<file path="config.mk">
export PLATFORM = ihp-sg13g2
export DESIGN_NAME = puf_response_voter
export DESIGN_NICKNAME = d
export VERILOG_FILES = /design/src/rtl/puf_response_voter.sv
export SDC_FILE = /design/constraint.sdc
export NUM_CORES = 1
export LEC_CHECK = 0
export ABC_AREA = 1
export ABC_CLOCK_PERIOD_IN_PS = 2400
export BUFFER_PORTS_ARGS = -buffer_cell sg13g2_buf_2
export CAP_MARGIN = 30
export CORE_MARGIN = 22
export CORE_UTILIZATION = 45
export DETAILED_ROUTE_END_ITERATION = 7
export PLACE_DENSITY = 0.66
export RECOVER_POWER = 100
export SYNTH_ARGS = -nofsm -noshare
export SYNTH_HDL_FRONTEND = slang
export SYNTH_SLANG_ARGS = --single-unit
</file>
<file path="constraint.sdc">
create_clock -name Clk -period 2.4 [get_ports Clk]
set_input_delay 0.24 -clock Clk [delete_from_list [all_inputs] [get_ports Clk]]
set_output_delay 0.24 -clock Clk [all_outputs]
set_load 0.005 [all_outputs]
</file>
<file path="src/rtl/puf_response_voter.sv">
// Majority voter for an arbiter PUF: drives a challenge, waits to settle, then votes N_VOTES samples.
// Define PUF_VOTE_MASK_EN to add the per-bit Unstable (non-unanimous) output.
module puf_response_voter #(
    parameter int unsigned C_LENGTH      = 32,
    parameter int unsigned N_VOTES       = 7,
    parameter int unsigned SETTLE_CYCLES = 4
) (
    input  logic                Clk,
    input  logic                Rst_n,
    input  logic                In_valid,
    output logic                In_ready,
    input  logic [C_LENGTH-1:0] In_challenge,
    output logic [C_LENGTH-1:0] Puf_challenge,
    input  logic [C_LENGTH-1:0] Puf_response,
    output logic                Out_valid,
    input  logic                Out_ready,
    output logic [C_LENGTH-1:0] Out_response,
`ifdef PUF_VOTE_MASK_EN
    output logic [C_LENGTH-1:0] Unstable,
`endif
    output logic [C_LENGTH-1:0] Out_challenge
);

    localparam int unsigned CW = $clog2(N_VOTES + 1);
    localparam int unsigned SW = $clog2(SETTLE_CYCLES + 1);
    localparam logic [CW-1:0] HALF        = CW'(N_VOTES / 2);
    localparam logic [CW-1:0] LAST        = CW'(N_VOTES - 1);
    localparam logic [SW-1:0] SETTLE_LOAD = SW'(SETTLE_CYCLES - 1);
`ifdef PUF_VOTE_MASK_EN
    localparam logic [CW-1:0] FULL        = CW'(N_VOTES);
`endif

    typedef enum logic [1:0] {StIdle, StSettle, StSample, StDone} state_e;

    state_e              state_q;
    logic [SW-1:0]       settle_q;
    logic [CW-1:0]       sample_q;
    logic [CW-1:0]       cnt_q [C_LENGTH];
    logic [CW-1:0]       total [C_LENGTH];
    logic [C_LENGTH-1:0] vote;
`ifdef PUF_VOTE_MASK_EN
    logic [C_LENGTH-1:0] mixed;
`endif

    // Totals include the sample arriving this cycle so the last sample can be voted directly.
    always_comb begin
        for (int i = 0; i < int'(C_LENGTH); i++) begin
            total[i] = cnt_q[i] + CW'(Puf_response[i]);
            vote[i]  = total[i] > HALF;
`ifdef PUF_VOTE_MASK_EN
            mixed[i] = (total[i] != '0) && (total[i] != FULL);
`endif
        end
    end

    assign In_ready  = (state_q == StIdle);
    assign Out_valid = (state_q == StDone);

    always_ff @(posedge Clk) begin
        if (!Rst_n) begin
            state_q       <= StIdle;
            settle_q      <= '0;
            sample_q      <= '0;
            Puf_challenge <= '0;
            Out_challenge <= '0;
            Out_response  <= '0;
`ifdef PUF_VOTE_MASK_EN
            Unstable      <= '0;
`endif
            for (int i = 0; i < int'(C_LENGTH); i++) begin
                cnt_q[i] <= '0;
            end
        end else begin
            unique case (state_q)
                StIdle: begin
                    if (In_valid) begin
                        Puf_challenge <= In_challenge;
                        Out_challenge <= In_challenge;
                        settle_q      <= SETTLE_LOAD;
                        sample_q      <= '0;
                        for (int i = 0; i < int'(C_LENGTH); i++) begin
                            cnt_q[i] <= '0;
                        end
                        state_q <= StSettle;
                    end
                end
                StSettle: begin
                    if (settle_q == '0) begin
                        state_q <= StSample;
                    end else begin
                        settle_q <= settle_q - SW'(1);
                    end
                end
                StSample: begin
                    for (int i = 0; i < int'(C_LENGTH); i++) begin
                        cnt_q[i] <= total[i];
                    end
                    sample_q <= sample_q + CW'(1);
                    if (sample_q == LAST) begin
                        Out_response <= vote;
`ifdef PUF_VOTE_MASK_EN
                        Unstable     <= mixed;
`endif
                        state_q      <= StDone;
                    end
                end
                StDone: begin
                    if (Out_ready) begin
                        state_q <= StIdle;
                    end
                end
                default: state_q <= StIdle;
            endcase
        end
    end

endmodule
</file>
==> impl_metrics.toml, run 1 <==
[clocking]
ctsHtreeMaxLevel = 5
worst_skew_pair_later_pin_latency_ns = 0.37
quantity_of_hold_fixing_buffers_added_after_cts = 0
cts.clk_slew.worst_paths_ns = 0.03
tritoncts_num_sinks = 168
cts_made_buffers = 49
cts-root-buf = "buf_8"
cts.path.max_buffers = 3
post_cts.repair.setup_buffers = 0
cts_tree = "built"
postCtsResizedCells = 0

[timing]
fanout_violations = 1
grt_setup_unrepaired = "no"
period_minus_slack_ns = 1.711
setup_viol = 0
slew-limit-headroom = 0.8403
timing_worst_slew_pin_value_ns = 0.4005
clock_skew_ns = 0.006960
final_period_utilization = 0.7130
fmax_mhz = 584.4
final.setup.tns_ns = 0
hold_violations = 0
timing_max_transition_violations_final = 0

[hold_path]
worstHoldPathCells = 3
hold_end = "cnt_q[0][28]"
worstHoldPathType = "in2reg"
worstHoldStart = "Puf_response[9]"

[job]
timing.max_cap.violations = 0

[floorplanning]
count_of_inserted_tapcells = 0
row_count = 47
initial_core_util = 0.4586
area_of_the_die_um2 = 50410
floorplan.die.height_um = 224.5
ioPinCount = 166
die_width_um = 224.5
core_um2 = 31980

[power]
pleak_nw = 941.1
power.combinational.fraction = 0.123
switching_share_of_power = 0.2058
total_switching_power_mw = 1.703
power.density_nw_per_um2 = 452.2
power.ir.vdd_worst_mv = 8.275
power_frac_clock = 0.350
cell_internal_pwr_mw = 6.569
seqPwrFrac = 0.527

[routing]
drc = 0
via_per_inst = 4.926
wire_length_reported_by_the_detailed_router_mm = 26.27
wl_per_cell_um = 20.30
routed-via-count = 6374
ant_nets = 0
drt_first_pass_iters = 4
drt_iter0_drc = 245

[placed_design]
post-place-cells = 1237
place.port_buffers = 165
post-dp-hpwl_mm = 20.89
routability_driven_placement_congestion_ratio = 0.5957

[worst_setup_path]
worst_r2r_path_depth = 8
worst_setup_path_start_kind = "flip-flop"
timing.critical_path.slowest_stage_cell = "nor2_1"
critical_path_rt_ns = 2.64
worst_path_dominant_cell_family = "buffers and inverters"
cp_num_buf_inv = 4
critical_path.max_stage_delay_ns = 0.36
timing.critical_path.cells = "inv_1, nand2_1, nor2_1, buf_1, buf_1, buf_1, nand2b_1, a22oi_1"
regToRegSetupSlack_ns = 0.69
regToRegStartpoint = "state_q[0]"
setup.worst_path.class = "reg2reg"
crit-reg2reg-capture = "cnt_q[1][25]"
arrival_ns = 1.95
cpMostUsedCell = "buf_1"
critical_path_end_type = "flip-flop"
crit_path_max_fanout = 8

[synthesis]
seq_area_frac_synth = 0.5612
yosys.cell_types.count = 24
syn_area_per_cell_um2 = 15.94
syn_inst = 920
yosys_register_bits = 168
yosysWarningCount = 1
syn_area_um2 = 14670

[grt]
via_count_of_the_first_global_routing_pass = 6549
global_route.peak_usage_layer = "Metal2"
globalRoutemetal2Util = 0.1636
grt_start_max_net_pins = 17
globalRouteTotalUtil = 0.06979
global_route_wire_length_before_repair_mm = 41.12
metal3_usage = 0.1200
globalRoutemetal4Util = 0
grt_antenna_before_repair = 0
overflow_after_grt = 0

[outcome]
violations = "max-fanout violations"
status = "finished with violations"

[final_layout]
footprint_of_the_multi_input_gates_um2 = 4839
regArea_um2 = 8230
final_layout_size_suffix_gt1_frac = 0.09119
final_cell_count_no_fill = 1294
layout_common_cells = "dfrbpq_1, tiehi, buf_1"
antenna-diode-count = 0
final_net_count = 1356
fillers = 1793
layout-area-overhead-vs-synth_pct = 24.74
-- state kept, by name, indices dropped and copies added (netlist names) --
register,flops
settle_q,3
Out_response,32
cnt_q,96
state_q,2
sample_q,3
Out_challenge,32
-- stage by stage --
stage	power, mW	util	instance area (um^2)	hold WS [ns]	setup slack, ns
global placement	5.476	0.5314	16990	0.2666	0.8703
floorplan	5.190	-	15880	0.2502	1.427
detailed placement	5.501	0.5314	16990	0.2690	0.7812
global route	8.599	0.5721	18290	0.03140	0.4605
CTS	8.412	0.5798	18540	0.02606	0.7916
finish	8.272	0.5721	18290	0.05522	0.6887
-- layer usage --
layer / share of wire / vias to the layer above / wire length, um
Metal5: 0 / - / 0
Metal4: 0.010 / 0 / 271
Metal3: 0.47 / 58 / 12470
Metal2: 0.51 / 2698 / 13530
Metal1: - / 3618 / -
-- how the worst max path moves through the flow --
| stage | startpoint | endpoint | depth (start not counted) |
|---|---|---|---|
| final | state_q[0] | cnt_q[1][25] | 8 |
| after global routing | state_q[0] | cnt_q[1][36] | 8 |
| after CTS | state_q[0] | cnt_q[1][25] | 8 |
| after detailed placement | Rst_n | cnt_q[1][25] | 8 |
| after global placement | Rst_n | cnt_q[1][34] | 8 |
| after floorplan | Rst_n | cnt_q[0][11] | 8 |
-- cell type report --
cell class	instances	share of cell area
sequential	168	0.4499
multi-input combinational	548	0.2645
timing repair buffer	228	0.09709
clock buffer	49	0.08222
tie	168	0.06665
inverter	125	0.03729
clock inverter	8	0.002380
-- power groups by stage --
| stage | clock network [mW] | registers, mW | logic (mW) |
|---|---|---|---|
| 6_report | 2.89 | 4.36 | 1.02 |
| 5_1_grt | 3.07 | 4.39 | 1.15 |
| 4_1_cts | 2.94 | 4.37 | 1.10 |
| 3_5_place_dp | 0 | 4.40 | 1.10 |
| 3_3_place_gp | 0 | 4.39 | 1.08 |
| 2_1_floorplan | 0 | 4.37 | 0.817 |
-- worst reg2reg max path, stage by stage (launching register included) --
cell,delay (ns)
dfrbpq_1,0.21
inv_1,0.08
nand2_1,0.15
nor2_1,0.36
buf_1,0.23
buf_1,0.17
buf_1,0.20
nand2b_1,0.10
a22oi_1,0.09
-- cells by family (layout without fill, tap and decap cells) --
logic type	Yosys count	after routing	synth area share
AO/OA/AOI/OAI	221	221	0.1421
XOR/XNOR	32	32	0.03167
buffers and inverters	203	410	0.1045
flip-flops	168	168	0.5612
other	1	168	0.0004949
AND/OR/NAND/NOR	295	295	0.1600
-- synth_stat cells, drive strengths merged --
| cell type | instances | area (um^2) |
|---|---|---|
| inv | 125 | 691.3 |
| nand4 | 12 | 130.6 |
| xnor2 | 32 | 464.5 |
| nand2 | 82 | 606.0 |
| tiehi | 1 | 7.258 |
| nor2b | 3 | 27.22 |
| a22oi | 17 | 184.4 |
| nand3 | 22 | 199.6 |
| a21oi | 73 | 705.8 |
| dfrbpq | 168 | 8230 |
| nor2 | 122 | 892.7 |
| nor3 | 4 | 36.29 |
| buf | 78 | 841.9 |
| o21ai | 130 | 1179 |
| a221oi | 1 | 14.52 |
| nand2b | 50 | 453.6 |
(Power assumes the default switching activity.)
==> run 2, diff against run 1 <==
--- a/config.mk
+++ b/config.mk
@@ -5,14 +5,14 @@
 export SDC_FILE = /design/constraint.sdc
 export NUM_CORES = 1
 export LEC_CHECK = 0
-export ABC_AREA = 1
-export ABC_CLOCK_PERIOD_IN_PS = 2400
+export ABC_AREA = 0
+export ABC_CLOCK_PERIOD_IN_PS = 1450
 export BUFFER_PORTS_ARGS = -buffer_cell sg13g2_buf_2
 export CAP_MARGIN = 30
 export CORE_MARGIN = 22
 export CORE_UTILIZATION = 45
 export DETAILED_ROUTE_END_ITERATION = 7
-export PLACE_DENSITY = 0.66
+export PLACE_DENSITY = 0.69
 export RECOVER_POWER = 100
 export SYNTH_ARGS = -nofsm -noshare
 export SYNTH_HDL_FRONTEND = slang
==> constraint.sdc (replaced) <==
create_clock -name Clk -period 1.45 [get_ports Clk]
set_input_delay 0.145 -clock Clk [delete_from_list [all_inputs] [get_ports Clk]]
set_output_delay 0.145 -clock Clk [all_outputs]
set_load 0.005 [all_outputs]
==> run 2 against run 1 <==
Effect of this change: the run still ends with max-fanout violations unresolved; hold slack worse by 0.0085 ns; clock skew is 0.0026 ns higher; sequential power is 52% higher; critical path depth is 1 lower; register-to-register slack worse by 0.54 ns; synthesized area is 3.2% higher; total power is 50% higher; flip-flop and latch count stayed put; critical path type unchanged; largest cell class unchanged.
==> impl_metrics.toml, run 2 <==
[routing]
drc = 0
via_per_inst = 5.316
wl_metal2_mm = 16.28
drt_iter0_drc = 280
wl_metal3_mm = 13.64
routed-wl-metal4_um = 334
routed-via-count = 7124
wire_length_reported_by_the_detailed_router_mm = 30.26
ant_nets = 0
wl_per_cell_um = 22.58
drt_first_pass_iters = 4

[final_layout]
fillers = 1774
final_cell_count_no_fill = 1340
layout-area-overhead-vs-synth_pct = 32.68
largest_register_ffs = 96
mostFrequentLayoutCell = "buf_1"
layout_common_cells = "buf_1, dfrbpq_1, tiehi"
antenna-diode-count = 0
top_register = "cnt_q"
final_layout_size_suffix_gt1_frac = 0.09701
final_net_count = 1402
top_flop_regs = "cnt_q x96, Out_challenge x32, Out_response x32"

[grt]
via_count_of_the_first_global_routing_pass = 7286
global_route_wire_length_before_repair_mm = 47.65
grt_antenna_before_repair = 0
overflow_after_grt = 0
grt_start_max_net_pins = 17
globalRouteTotalUtil = 0.07811

[timing]
fmax_mhz = 767.5
timing_max_transition_violations_final = 0
setup_viol = 0
hold_violations = 0
final_period_utilization = 0.8986
period_minus_slack_ns = 1.303
fanout_violations = 1
timing_worst_slew_pin_value_ns = 0.2525
grt_setup_unrepaired = "no"
final.setup.tns_ns = 0
clock_skew_ns = 0.009519
slew-limit-headroom = 0.8993
timing.final.ws_setup_ns = 0.1471

[power]
power.density_nw_per_um2 = 619.2
power.ir.vdd_worst_mv = 14.83
power_mw = 12.43
pleak_nw = 935.4

[synthesis]
yosysWarningCount = 1
synth_commonest_cells = "dfrbpq_1, o21ai_1, nand2_1"
syn_area_per_cell_um2 = 17.19
synth.largest_area_cell = "dfrbpq_1"
syn_area_um2 = 15130
dominantRegCellSynth = "dfrbpq_1"
netlist_top_cells_area = "dfrbpq_1, o21ai_1, nand2_1"
yosys.cell_types.count = 27
syn_inst = 880
yosys_register_bits = 168
seq_area_frac_synth = 0.5440
synth_largest_type_area_fraction = 0.5440
most_frequently_used_cell_type_in_the_post_synthesis_netlist = "dfrbpq_1"

[placed_design]
place.port_buffers = 165
routability_driven_placement_congestion_ratio = 0.5919
post-dp-hpwl_mm = 22.58
post-place-cells = 1219
pre_cts_ws_ns = 0.1130

[floorplanning]
floorplan.die.height_um = 227.4
count_of_inserted_tapcells = 0
area_of_the_die_um2 = 51690
ioPinCount = 166
initial_core_util = 0.4559
row_count = 48
die_width_um = 227.4
core_um2 = 33180

[worst_setup_path]
critical_path.max_stage_delay_ns = 0.24
timing.critical_path.slowest_stage_cell = "dfrbpq_1"
regToRegStartpoint = "state_q[1]"
worst_setup_path_start_kind = "flip-flop"
critical_path.startpoint = "state_q[1]"
arrival_ns = 1.55
critical_path_rt_ns = 1.70
setup.worst_path.class = "reg2reg"
critical_path_end_type = "flip-flop"
timing.critical_path.cells = "nor2b_2, and2_1, buf_2, buf_1, buf_2, a21o_1, a21o_1"
crit_path_max_fanout = 8

[hold_path]
worstHoldPathType = "in2reg"
worstHoldStart = "Puf_response[0]"

[clocking]
cts-root-buf = "buf_8"
cts.clk_slew.worst_paths_ns = 0.03
worst_skew_pair_later_pin_latency_ns = 0.37
post_cts.repair.setup_buffers = 0
cts_tree = "built"
cts_made_buffers = 49
cts.path.max_buffers = 3
ctsHtreeMaxLevel = 5
tritoncts_num_sinks = 168

[job]
timing.max_cap.violations = 0

[outcome]
status = "finished with violations"
violations = "max-fanout violations"
## run 2: changes by cell type in the layout (fill, tap and decap cells not counted), sizes merged, moves of 51 or more
cell / before / now
inv: 133 / 11
nor2: 122 / 42
dlygate4sd3: 0 / 64
a21o: 0 / 62
xor2: 0 / 60
nand3: 22 / 73
## run 2: layout make-up
cell class | instances | area, um^2 | share of cell area
multi-input cells | 618 | 5933 | 0.2956
clock buffers | 49 | 1504 | 0.07493
clock inverters | 8 | 43.55 | 0.002169
repair buffers | 326 | 3126 | 0.1557
flip-flops and latches | 168 | 8230 | 0.4100
tie cells | 168 | 1219 | 0.06074
inverters | 3 | 16.33 | 0.0008135
## run 2: where the power goes
part           total [mW]  switching (mW)  internal (mW)
combinational        1.01           0.570          0.437
sequential           6.61           0.102           6.50
clock                4.82            1.53           3.29
total                12.4            2.20           10.2
## run 2: critical path, delay by kind of cell (launching register included)
kind | cells | cell delay [ns]
buffers and inverters | 3 | 0.38
AND/OR/NAND/NOR | 2 | 0.33
flip-flops | 1 | 0.24
AO/OA/AOI/OAI | 2 | 0.23
## run 2: layer usage
| layer | vias up | part of all wire | global-route usage |
|---|---|---|---|
| Metal5 | - | 0 | 0 |
| Metal4 | 0 | 0.011 | 0 |
| Metal3 | 64 | 0.45 | 0.1249 |
| Metal2 | 3173 | 0.54 | 0.1953 |
| Metal1 | 3887 | - | - |
## run 2: cells by family (layout without fill, tap and decap cells)
logic type | count (synthesis) | count (layout) | synth area share
buffers and inverters | 93 | 386 | 0.06356
other | 1 | 168 | 0.0004797
and+or+nand+nor | 279 | 279 | 0.1496
AOI/OAI and AO/OA | 277 | 277 | 0.1824
xor gates and xnor gates | 60 | 60 | 0.05757
DFF | 168 | 168 | 0.5440
muxes | 2 | 2 | 0.002399
## run 2: per-stage QoR
step / instance area [um^2] / utilization / hold WS [ns]
floorplan: 16340 / - / 0.2501
global placement: 17690 / 0.5331 / 0.2856
detailed placement: 17710 / 0.5338 / 0.2896
CTS: 20310 / 0.6120 / 0.01081
global route: 20070 / 0.6049 / 0.02102
finish: 20070 / 0.6049 / 0.04675
## run 2: path summary, 6_finish.rpt
path	end	slack [ns]	cells after the start
worst min register to register	cnt_q[0][40]	0.30	1
worst max-delay path	cnt_q[0][8]	0.15	7
worst min-delay path	cnt_q[0][1]	0.05	4
worst max register to register	cnt_q[0][8]	0.15	7
## run 2: what timing repair did
item,in CTS,in global routing
hold buffers,64,0
endpoints found under the setup margin,1,2
gates resized for setup,1,2
hold endpoints to repair,71,0
